<file path="config.mk">
export PLATFORM = ihp-sg13g2
export DESIGN_NAME = small_comb_logic
export DESIGN_NICKNAME = d
export VERILOG_FILES = /design/src/rtl/small_comb_logic.sv
export SDC_FILE = /design/constraint.sdc
export NUM_CORES = 1
export LEC_CHECK = 0
export ABC_AREA = 1
export BUFFER_PORTS_ARGS = -buffer_cell sg13g2_buf_4
export CORE_AREA = 20 20 83 86
export DETAILED_ROUTE_END_ITERATION = 8
export DIE_AREA = 0 0 103 106
export SLEW_MARGIN = 20
export SYNTH_ARGS = -nofsm -noshare
export SYNTH_HDL_FRONTEND = slang
export SYNTH_SLANG_ARGS = --single-unit
</file>
<file path="constraint.sdc">
create_clock -name vclk -period 0.8
set_clock_uncertainty 0.1 [all_clocks]
set_input_delay 0.12 -clock vclk [all_inputs]
set_output_delay 0.12 -clock vclk [all_outputs]
set_load 0.01 [all_outputs]
</file>
<file path="src/rtl/small_comb_logic.sv">
// small_comb_logic: packs six small Boolean/arithmetic results of one input
// byte into one output byte.
//   d_out[0]   d_f   : (d0 & d1) | (~d2 & d3)
//   d_out[1]   d_inv : ~d0
//   d_out[3:2] d_xor : d[1:0] ^ d[3:2]
//   d_out[5:4] d_sum : d[5:4] + d[7:6], carry dropped
//   d_out[6]   d_and : &d
//   d_out[7]   d_or  : |d
// Optional macro SMALL_COMB_LOGIC_OUT_REG_EN adds a 1-cycle output register
// (async active-low clear). Without it the block is purely combinational and
// clk/resetn are present but have no effect.
module small_comb_logic (
  input  logic       clk,
  input  logic       resetn,
  input  logic [7:0] d_in,
  output logic [7:0] d_out
);

  logic       d_f;
  logic       d_inv;
  logic [1:0] d_xor;
  logic [1:0] d_sum;
  logic       d_and;
  logic       d_or;
  logic [7:0] res_d;

  // Per-field results of the input byte
  always_comb begin
    d_f   = (d_in[0] & d_in[1]) | (~d_in[2] & d_in[3]);
    d_inv = ~d_in[0];
    d_xor = d_in[1:0] ^ d_in[3:2];
    d_sum = d_in[5:4] + d_in[7:6];   // 2-bit context: carry wraps away
    d_and = &d_in;
    d_or  = |d_in;
  end

  // Fixed field layout consumers rely on
  assign res_d = {d_or, d_and, d_sum, d_xor, d_inv, d_f};

`ifdef SMALL_COMB_LOGIC_OUT_REG_EN
  logic [7:0] d_out_q;

  // Output register; reset discards any pending value immediately
  always_ff @(posedge clk or negedge resetn) begin
    if (!resetn) d_out_q <= 8'h00;
    else         d_out_q <= res_d;
  end

  assign d_out = d_out_q;
`else
  // Clock and reset are kept on the port list for drop-in compatibility
  logic unused_clk_rst;
  assign unused_clk_rst = &{1'b0, clk, resetn};

  assign d_out = res_d;
`endif

endmodule

</file>
==> results of run 1 <==
per-stage QoR:
step           hold WS [ps]  power, mW  setup slack (ps)
3_5_place_dp            322      0.103              69.5
6_report                320      0.101              83.3
5_1_grt                 332      0.110              33.9
2_1_floorplan           209     0.0390               186
4_1_cts                 324      0.103              67.8
3_3_place_gp            320      0.100              76.3
how the worst min path moves through the flow:
stage | startpoint | end | slack, ps
finish | d_in[0] | d_out[1] | 320
global route | d_in[0] | d_out[1] | 330
CTS | d_in[0] | d_out[1] | 320
detailed placement | d_in[0] | d_out[1] | 320
global placement | d_in[0] | d_out[1] | 320
floorplan | d_in[2] | d_out[2] | 210
power by group through the flow:
| stage | clock (mW) | combinational [mW] | sequential (mW) |
|---|---|---|---|
| after floorplan | 0 | 0.0390 | 0 |
| after global placement | 0 | 0.100 | 0 |
| after detailed placement | 0 | 0.103 | 0 |
| after CTS | 0 | 0.103 | 0 |
| after global routing | 0 | 0.110 | 0 |
per-layer routing:
| layer | track usage (%) | up-vias | routed length, um |
|---|---|---|---|
| Metal1 | - | 108 | - |
| Metal2 | 2.34 | 86 | 338 |
| Metal3 | 2.30 | 0 | 560 |
| Metal4 | 0 | 0 | 0 |
| Metal5 | 0 | - | 0 |
synth_stat cells:
cell type / n
and2_1: 2
nor2_2: 4
nand3_1: 1
buf_1: 4
nand2_1: 2
nand2b_1: 3
inv_2: 4
o21ai_1: 1
or2_1: 1
xnor2_1: 1
nand2_2: 5
xor2_1: 2
worst max-delay path, cell delays in order:
cell and delay, ps:
buf_4 70, nand2_2 70, nand2b_1 90, nand2_1 40, buf_4 100
cell type report:
type / count / share of cell area, %
inverter: 4 / 5.93
timing repair buffer: 16 / 47.4
multi-input combinational: 22 / 46.7
cells by family (layout without fill, tap and decap cells):
group / after synthesis / count (layout) / share of synthesized area, %
AOI/OAI and AO/OA: 1 / 1 / 3.16
xor gates and xnor gates: 3 / 3 / 15.2
buffers and inverters: 8 / 20 / 20.3
and+or+nand+nor: 18 / 18 / 61.4
==> results_dict.tcl, run 1 <==
set metrics [dict create \
    power_leader "combinational cells" \
    layout.nets 54 \
    start_util_pct 7.60 \
    final.setup.tns_ps 0 \
    die_area_um2 10900 \
    finalHoldViolCount 0 \
    layout_common_cells "buf_4 (16), nand2_2 (5), inv_2 (4), nor2_2 (4), nand2b_1 (3)" \
    cts_setup_buffers 0 \
    taps 0 \
    startpoint "d_in[4]" \
    synth_fp_nets 40 \
    combPwrFrac_pct 99.8 \
    crit_required_ps 580 \
    fp.dieH_um 106 \
    first_iter_violations 16 \
    vias 194 \
    final_common_cell "buf_4" \
    yosys-top-cells-area "nand2_2 (19%), nor2_2 (15%), buf_1 (10%)" \
    boundaryPins 18 \
    drcViolationCount 0 \
    port_buffers 16 \
    row_count 16 \
    crit_arrival_ps 500 \
    fmax_mhz 1400 \
    critPathKind "in -> out" \
    slew_violations 0 \
    p_per_area_nw_per_um2 205 \
    grtUsageTotal_pct 1.17 \
    vias_per_cell 4.62 \
    power_frac_seq_pct 0 \
    multiInputGateArea_um2 229 \
    antenna_found_initial 0 \
    critPathCapture "d_out[5]" \
    cp-end-kind "primary output" \
    wl_per_cell_um 21.4 \
    ys_types 12 \
    wl_um 898 \
    synthesis.area_um2 287 \
    fillers 288 \
    antenna_left 0 \
    path_max_fanout 4 \
    p_switching_mw 0.0417 \
    yosysTopAreaCell "nand2_2" \
    max_cap_violations 0 \
    dp.cells 42 \
    final_core_util_pct 13.0 \
    slew_headroom_pct 96.5 \
    synth_top_area_share_pct 19.0 \
    p_int_mw 0.0586 \
    seq_area_frac_synth_pct 0 \
    grt_max_degree 5 \
    fin_crit_sh_pct 89.6 \
    gp_congestion 0.548 \
    grt_pass1_wl_um 1420 \
    avgSynthCellArea_um2 9.56 \
    leakage_nw 208 \
    seq-power_mw 0 \
    start_kind "input port" \
    finalSetupViolCount 0 \
    ir_worst_vdd_mv 0.630 \
    p_sw_share_pct 41.5 \
    firstDrtPassIters 2 \
    cts_hold_buffers 0 \
    rsz0062_at_grt "false" \
    yosys_warnings 0 \
    core-area_um2 3770 \
    num_antenna_cells 0 \
    die_w_um 103 \
    final_cell_area_um2 490 \
    ctsResizeCount 0 \
    clockBufferCount 0 \
    grt-ovfl-total 0 \
    worstMarginPinSlew_ps 88.9 \
    syn_to_final_growth_pct 70.9 \
    placed_area_um2 490 \
    status "finished clean" \
    dpl.hpwl_um 862 \
    design.seq.count 0 \
    fin_crit_ps 717 \
    synthCells 30 \
    hold_depth 3 \
    pg_comb_mw 0.100 \
    drv_fanout 0 \
    grt_pass1_vias 229 \
    hold_class "in -> out" \
    drive_gt1_share_pct 69.0 \
    seq_area_um2 0 \
    stdcell_count 42 \
]
(Power assumes the default switching activity.)
==> run 2: changes to the inputs <==
--- a/config.mk
+++ b/config.mk
@@ -5,11 +5,12 @@
 export SDC_FILE = /design/constraint.sdc
 export NUM_CORES = 1
 export LEC_CHECK = 0
-export ABC_AREA = 1
+export ABC_AREA = 0
 export BUFFER_PORTS_ARGS = -buffer_cell sg13g2_buf_4
 export CORE_AREA = 20 20 83 86
 export DETAILED_ROUTE_END_ITERATION = 8
 export DIE_AREA = 0 0 103 106
+export RECOVER_POWER = 100
 export SLEW_MARGIN = 20
 export SYNTH_ARGS = -nofsm -noshare
 export SYNTH_HDL_FRONTEND = slang
==> results_dict.tcl, run 2 <==
set metrics [dict create \
    p_sw_share_pct 38.6 \
    boundaryPins 18 \
    power_frac_seq_pct 0 \
    status "finished clean" \
    grt_pass1_wl_um 1390 \
    design.seq.count 0 \
    stdcell_count 32 \
    synth_top_area_share_pct 27.1 \
    p_per_area_nw_per_um2 225 \
    final_common_cell "buf_4" \
    dp.cells 31 \
    path_max_fanout 4 \
    max_cap_violations 0 \
    seq-power_mw 0 \
    cp-end-kind "primary output" \
    combPwrFrac_pct 99.8 \
    placed_area_um2 417 \
    yosysTopAreaCell "xor2_1" \
    hp-start "d_in[3]" \
    hold_depth 3 \
    antenna_found_initial 0 \
    fin_crit_sh_pct 95.0 \
    port_buffers 16 \
    synth_fp_nets 29 \
    grtUsageTotal_pct 1.22 \
    slew_headroom_pct 95.6 \
    slowest_stage "nand4_1" \
    fmax_mhz 1320 \
    seq_area_um2 0 \
    dp_slack_ps 29.9 \
    vias 167 \
    leakage_nw 210 \
    worstMarginPinSlew_ps 110 \
    critPathTopFamily "simple AND/OR/NAND/NOR gates" \
    power_leader "combinational cells" \
    yosys-top-cells-area "xor2_1 (27%), nor4_2 (20%), buf_1 (14%)" \
    final_core_util_pct 12.5 \
    ys_types 9 \
    antenna_left 0 \
    taps 0 \
    avgSynthCellArea_um2 11.3 \
    finalSetupViolCount 0 \
    drive_gt1_share_pct 46.9 \
    drv_fanout 0 \
    cp_cell_sequence "buf_16 -> nand4_1 -> nor3_2 -> buf_4" \
    fin_crit_ps 760 \
    yosys_warnings 0 \
    min_to "d_out[3]" \
    die_w_um 103 \
    die_area_um2 10900 \
    vias_per_cell 5.22 \
    final_cell_area_um2 472 \
    synthCells 19 \
    pg_comb_mw 0.106 \
    dpl.hpwl_um 919 \
    p_total_mw 0.106 \
    slew_violations 0 \
    cp_num_cells 4 \
    p_switching_mw 0.0411 \
    crit_required_ps 580 \
    fillers 283 \
    final.setup.tns_ps 0 \
    hold_class "in -> out" \
    start_kind "input port" \
    grt_max_degree 5 \
    p_int_mw 0.0650 \
    ir_worst_vdd_mv 0.770 \
    clockBufferCount 0 \
    wl_per_cell_um 31.1 \
    layout.nets 44 \
    critPathKind "in -> out" \
    critPathBufInv 2 \
    synthesis.area_um2 214 \
    wl_um 995 \
    timing.final.ws_setup_ps 39.9 \
    rsz0062_at_grt "true" \
    netlist_top_cells_count "buf_1 (4), xor2_1 (4), nand2_1 (3)" \
    start_util_pct 5.67 \
    gp_congestion 0.513 \
    firstDrtPassIters 2 \
    seq_area_frac_synth_pct 0 \
    wl_metal2_um 520 \
    crit_arrival_ps 540 \
    finalHoldViolCount 0 \
    grt-ovfl-total 0 \
    cts_hold_buffers 0 \
    first_iter_violations 3 \
    drcViolationCount 0 \
    core-area_um2 3770 \
    dr_wl_metal3_um 474 \
    grt_pass1_vias 200 \
    syn_to_final_growth_pct 120 \
    fp.dieH_um 106 \
    worst_path_largest_cell_delay_ps 130 \
    whs_ps 343 \
    row_count 16 \
    wl_metal4_um 0 \
    layout_common_cells "buf_4 (7), xor2_1 (4), buf_8 (3), buf_1 (3)" \
    num_antenna_cells 0 \
]
-- run 2: cell types whose count changed after synthesis, moves of 2 or more --
cell      delta
nand2_2      -5
xor2_1       +2
inv_1        +2
nor4_2       +2
inv_2        -4
nor2_2       -4
and2_1       -2
nand2b_1     -3
-- run 2: cell type report --
type,instances,area [um^2],share of cell area (%)
Inverter,2,10.9,2.31
Timing Repair Buffer,17,283,60.0
Multi-Input combinational cell,13,178,37.7
-- run 2: power groups by stage --
stage | registers, mW | logic [mW] | clock network [mW]
global route | 0 | 0.114 | 0
floorplan | 0 | 0.0287 | 0
global placement | 0 | 0.0967 | 0
CTS | 0 | 0.0992 | 0
detailed placement | 0 | 0.0987 | 0
-- run 2: worst max path at each step --
| stage | startpoint | endpoint | slack [ps] |
|---|---|---|---|
| after global placement | d_in[3] | d_out[6] | 30 |
| after floorplan | d_in[3] | d_out[6] | 180 |
| final | d_in[2] | d_out[6] | 40 |
| after detailed placement | d_in[7] | d_out[5] | 30 |
| after CTS | d_in[7] | d_out[5] | 30 |
| after global routing | d_in[2] | d_out[6] | -0.6 |
-- run 2: metal layers --
metal   up-vias  part of all wire (%)  GRT usage, %
Metal1       85                     -             -
Metal2       82                    52          2.85
Metal3        0                    48          2.14
Metal4        0                     0             0
Metal5        -                     0             0
-- run 2: kinds of logic (layout without fill, tap and decap cells) --
| family | count (synthesis) | after routing | share of synthesized area, % |
|---|---|---|---|
| buffers and inverters | 6 | 19 | 18.6 |
| XOR/XNOR | 5 | 5 | 33.9 |
| AO/OA/AOI/OAI | 1 | 1 | 4.24 |
| AND/OR/NAND/NOR | 7 | 7 | 43.2 |
-- run 2: repair_timing --
action                                  in CTS  in global routing
resized for setup                            0                  6
setup buffers                                0                  1
endpoints found under the setup margin       0                  2
==> run 3: changes to the inputs <==
==> constraint.sdc (replaced) <==
create_clock -name vclk -period 0.8
set_clock_uncertainty 0.1 [all_clocks]
set_input_delay 0.04 -clock vclk [all_inputs]
set_output_delay 0.04 -clock vclk [all_outputs]
set_load 0.01 [all_outputs]
==> results_dict.tcl, run 3 (synthesis results as in run 2) <==
set metrics [dict create \
    antenna_found_initial 0 \
    leakage_nw 213 \
    finalSetupViolCount 0 \
    p_switching_mw 0.0370 \
    seq_area_um2 0 \
    core-area_um2 3770 \
    whs_ps 195 \
    busiest_layer "Metal2" \
    cp-end-kind "primary output" \
    slew_headroom_pct 93.9 \
    pg_comb_mw 0.0855 \
    power_leader "combinational cells" \
    cts_setup_buffers 0 \
    wl_per_cell_um 31.2 \
    wl_um 968 \
    use_metal4_pct 0 \
    firstDrtPassIters 2 \
    final.setup.tns_ps 0 \
    layout.nets 43 \
    row_count 16 \
    grt_util_metal2_pct 2.85 \
    p_per_area_nw_per_um2 219 \
    crit_required_ps 660 \
    final_common_cell "buf_4" \
    clockBufferCount 0 \
    antenna_left 0 \
    dpl.hpwl_um 919 \
    syn_to_final_growth_pct 83.1 \
    hold_class "in -> out" \
    worstMarginPinSlew_ps 153 \
    drcViolationCount 0 \
    ir_worst_vdd_mv 0.638 \
    die_area_um2 10900 \
    first_iter_violations 18 \
    fp.dieH_um 106 \
    critPathKind "in -> out" \
    dp.cells 31 \
    layout_common_cells "buf_4 (10), xor2_1 (4), dlygate4sd2_1 (4)" \
    combPwrFrac_pct 99.8 \
    grt_pass1_vias 200 \
    vias_per_cell 4.97 \
    finalHoldViolCount 0 \
    design.seq.count 0 \
    grt_pass1_wl_um 1390 \
    seq-power_mw 0 \
    drv_fanout 0 \
    fmax_mhz 1500 \
    num_antenna_cells 0 \
    slew_violations 0 \
    p_total_mw 0.0857 \
    grtUsageTotal_pct 1.22 \
    grt_max_degree 5 \
    max_cap_violations 0 \
    crit_arrival_ps 530 \
    boundaryPins 18 \
    fin_crit_sh_pct 83.2 \
    port_buffers 16 \
    rsz0062_at_grt "false" \
    grt-ovfl-total 0 \
    die_w_um 103 \
    taps 0 \
    metal3_usage_pct 2.14 \
    power_frac_seq_pct 0 \
    vias 154 \
    start_util_pct 5.67 \
    ctsResizeCount 0 \
    drive_gt1_share_pct 35.5 \
    p_sw_share_pct 43.2 \
    cts_hold_buffers 0 \
    p_int_mw 0.0485 \
    start_kind "input port" \
    path_max_fanout 3 \
    status "finished clean" \
    stdcell_count 31 \
    gp_congestion 0.513 \
    fin_crit_ps 665 \
]
==> run 3: worst max-delay path, stage by stage <==
cell and delay (ps):
buf_4 80, xor2_1 120, xnor2_1 110, dlygate4sd1_1 180
==> run 3: power by group through the flow <==
stage	clock network, mW	logic (mW)	registers (mW)
2_1_floorplan	0	0.0287	0
3_5_place_dp	0	0.0987	0
3_3_place_gp	0	0.0967	0
5_1_grt	0	0.0927	0
4_1_cts	0	0.0992	0
==> run 3: final timing paths <==
kind	end	start	depth (start not counted)	slack, ps
hold / removal	d_out[3]	d_in[3]	3	190
setup / recovery	d_out[5]	d_in[7]	4	130
==> run 3: metrics by stage <==
step	instance area, um^2	utilization (%)	worst slack, ps
after floorplan	214	-	337
after global placement	417	11.1	194
after detailed placement	417	11.1	190
after CTS	417	11.1	187
after global routing	392	10.4	107
final	392	10.4	135
==> run 3: layout make-up <==
type / instances / area (um^2)
fill: 288 / 3380
inverter: 2 / 10.9
timing repair buffer: 16 / 225
multi-input combinational: 13 / 156
==> run 3: routing by layer <==
| metal | wire (um) | vias to the layer above | part of all wire, % |
|---|---|---|---|
| Metal1 | - | 83 | - |
| Metal2 | 494 | 71 | 51 |
| Metal3 | 474 | 0 | 49 |
| Metal4 | 0 | 0 | 0 |
| Metal5 | 0 | - | 0 |
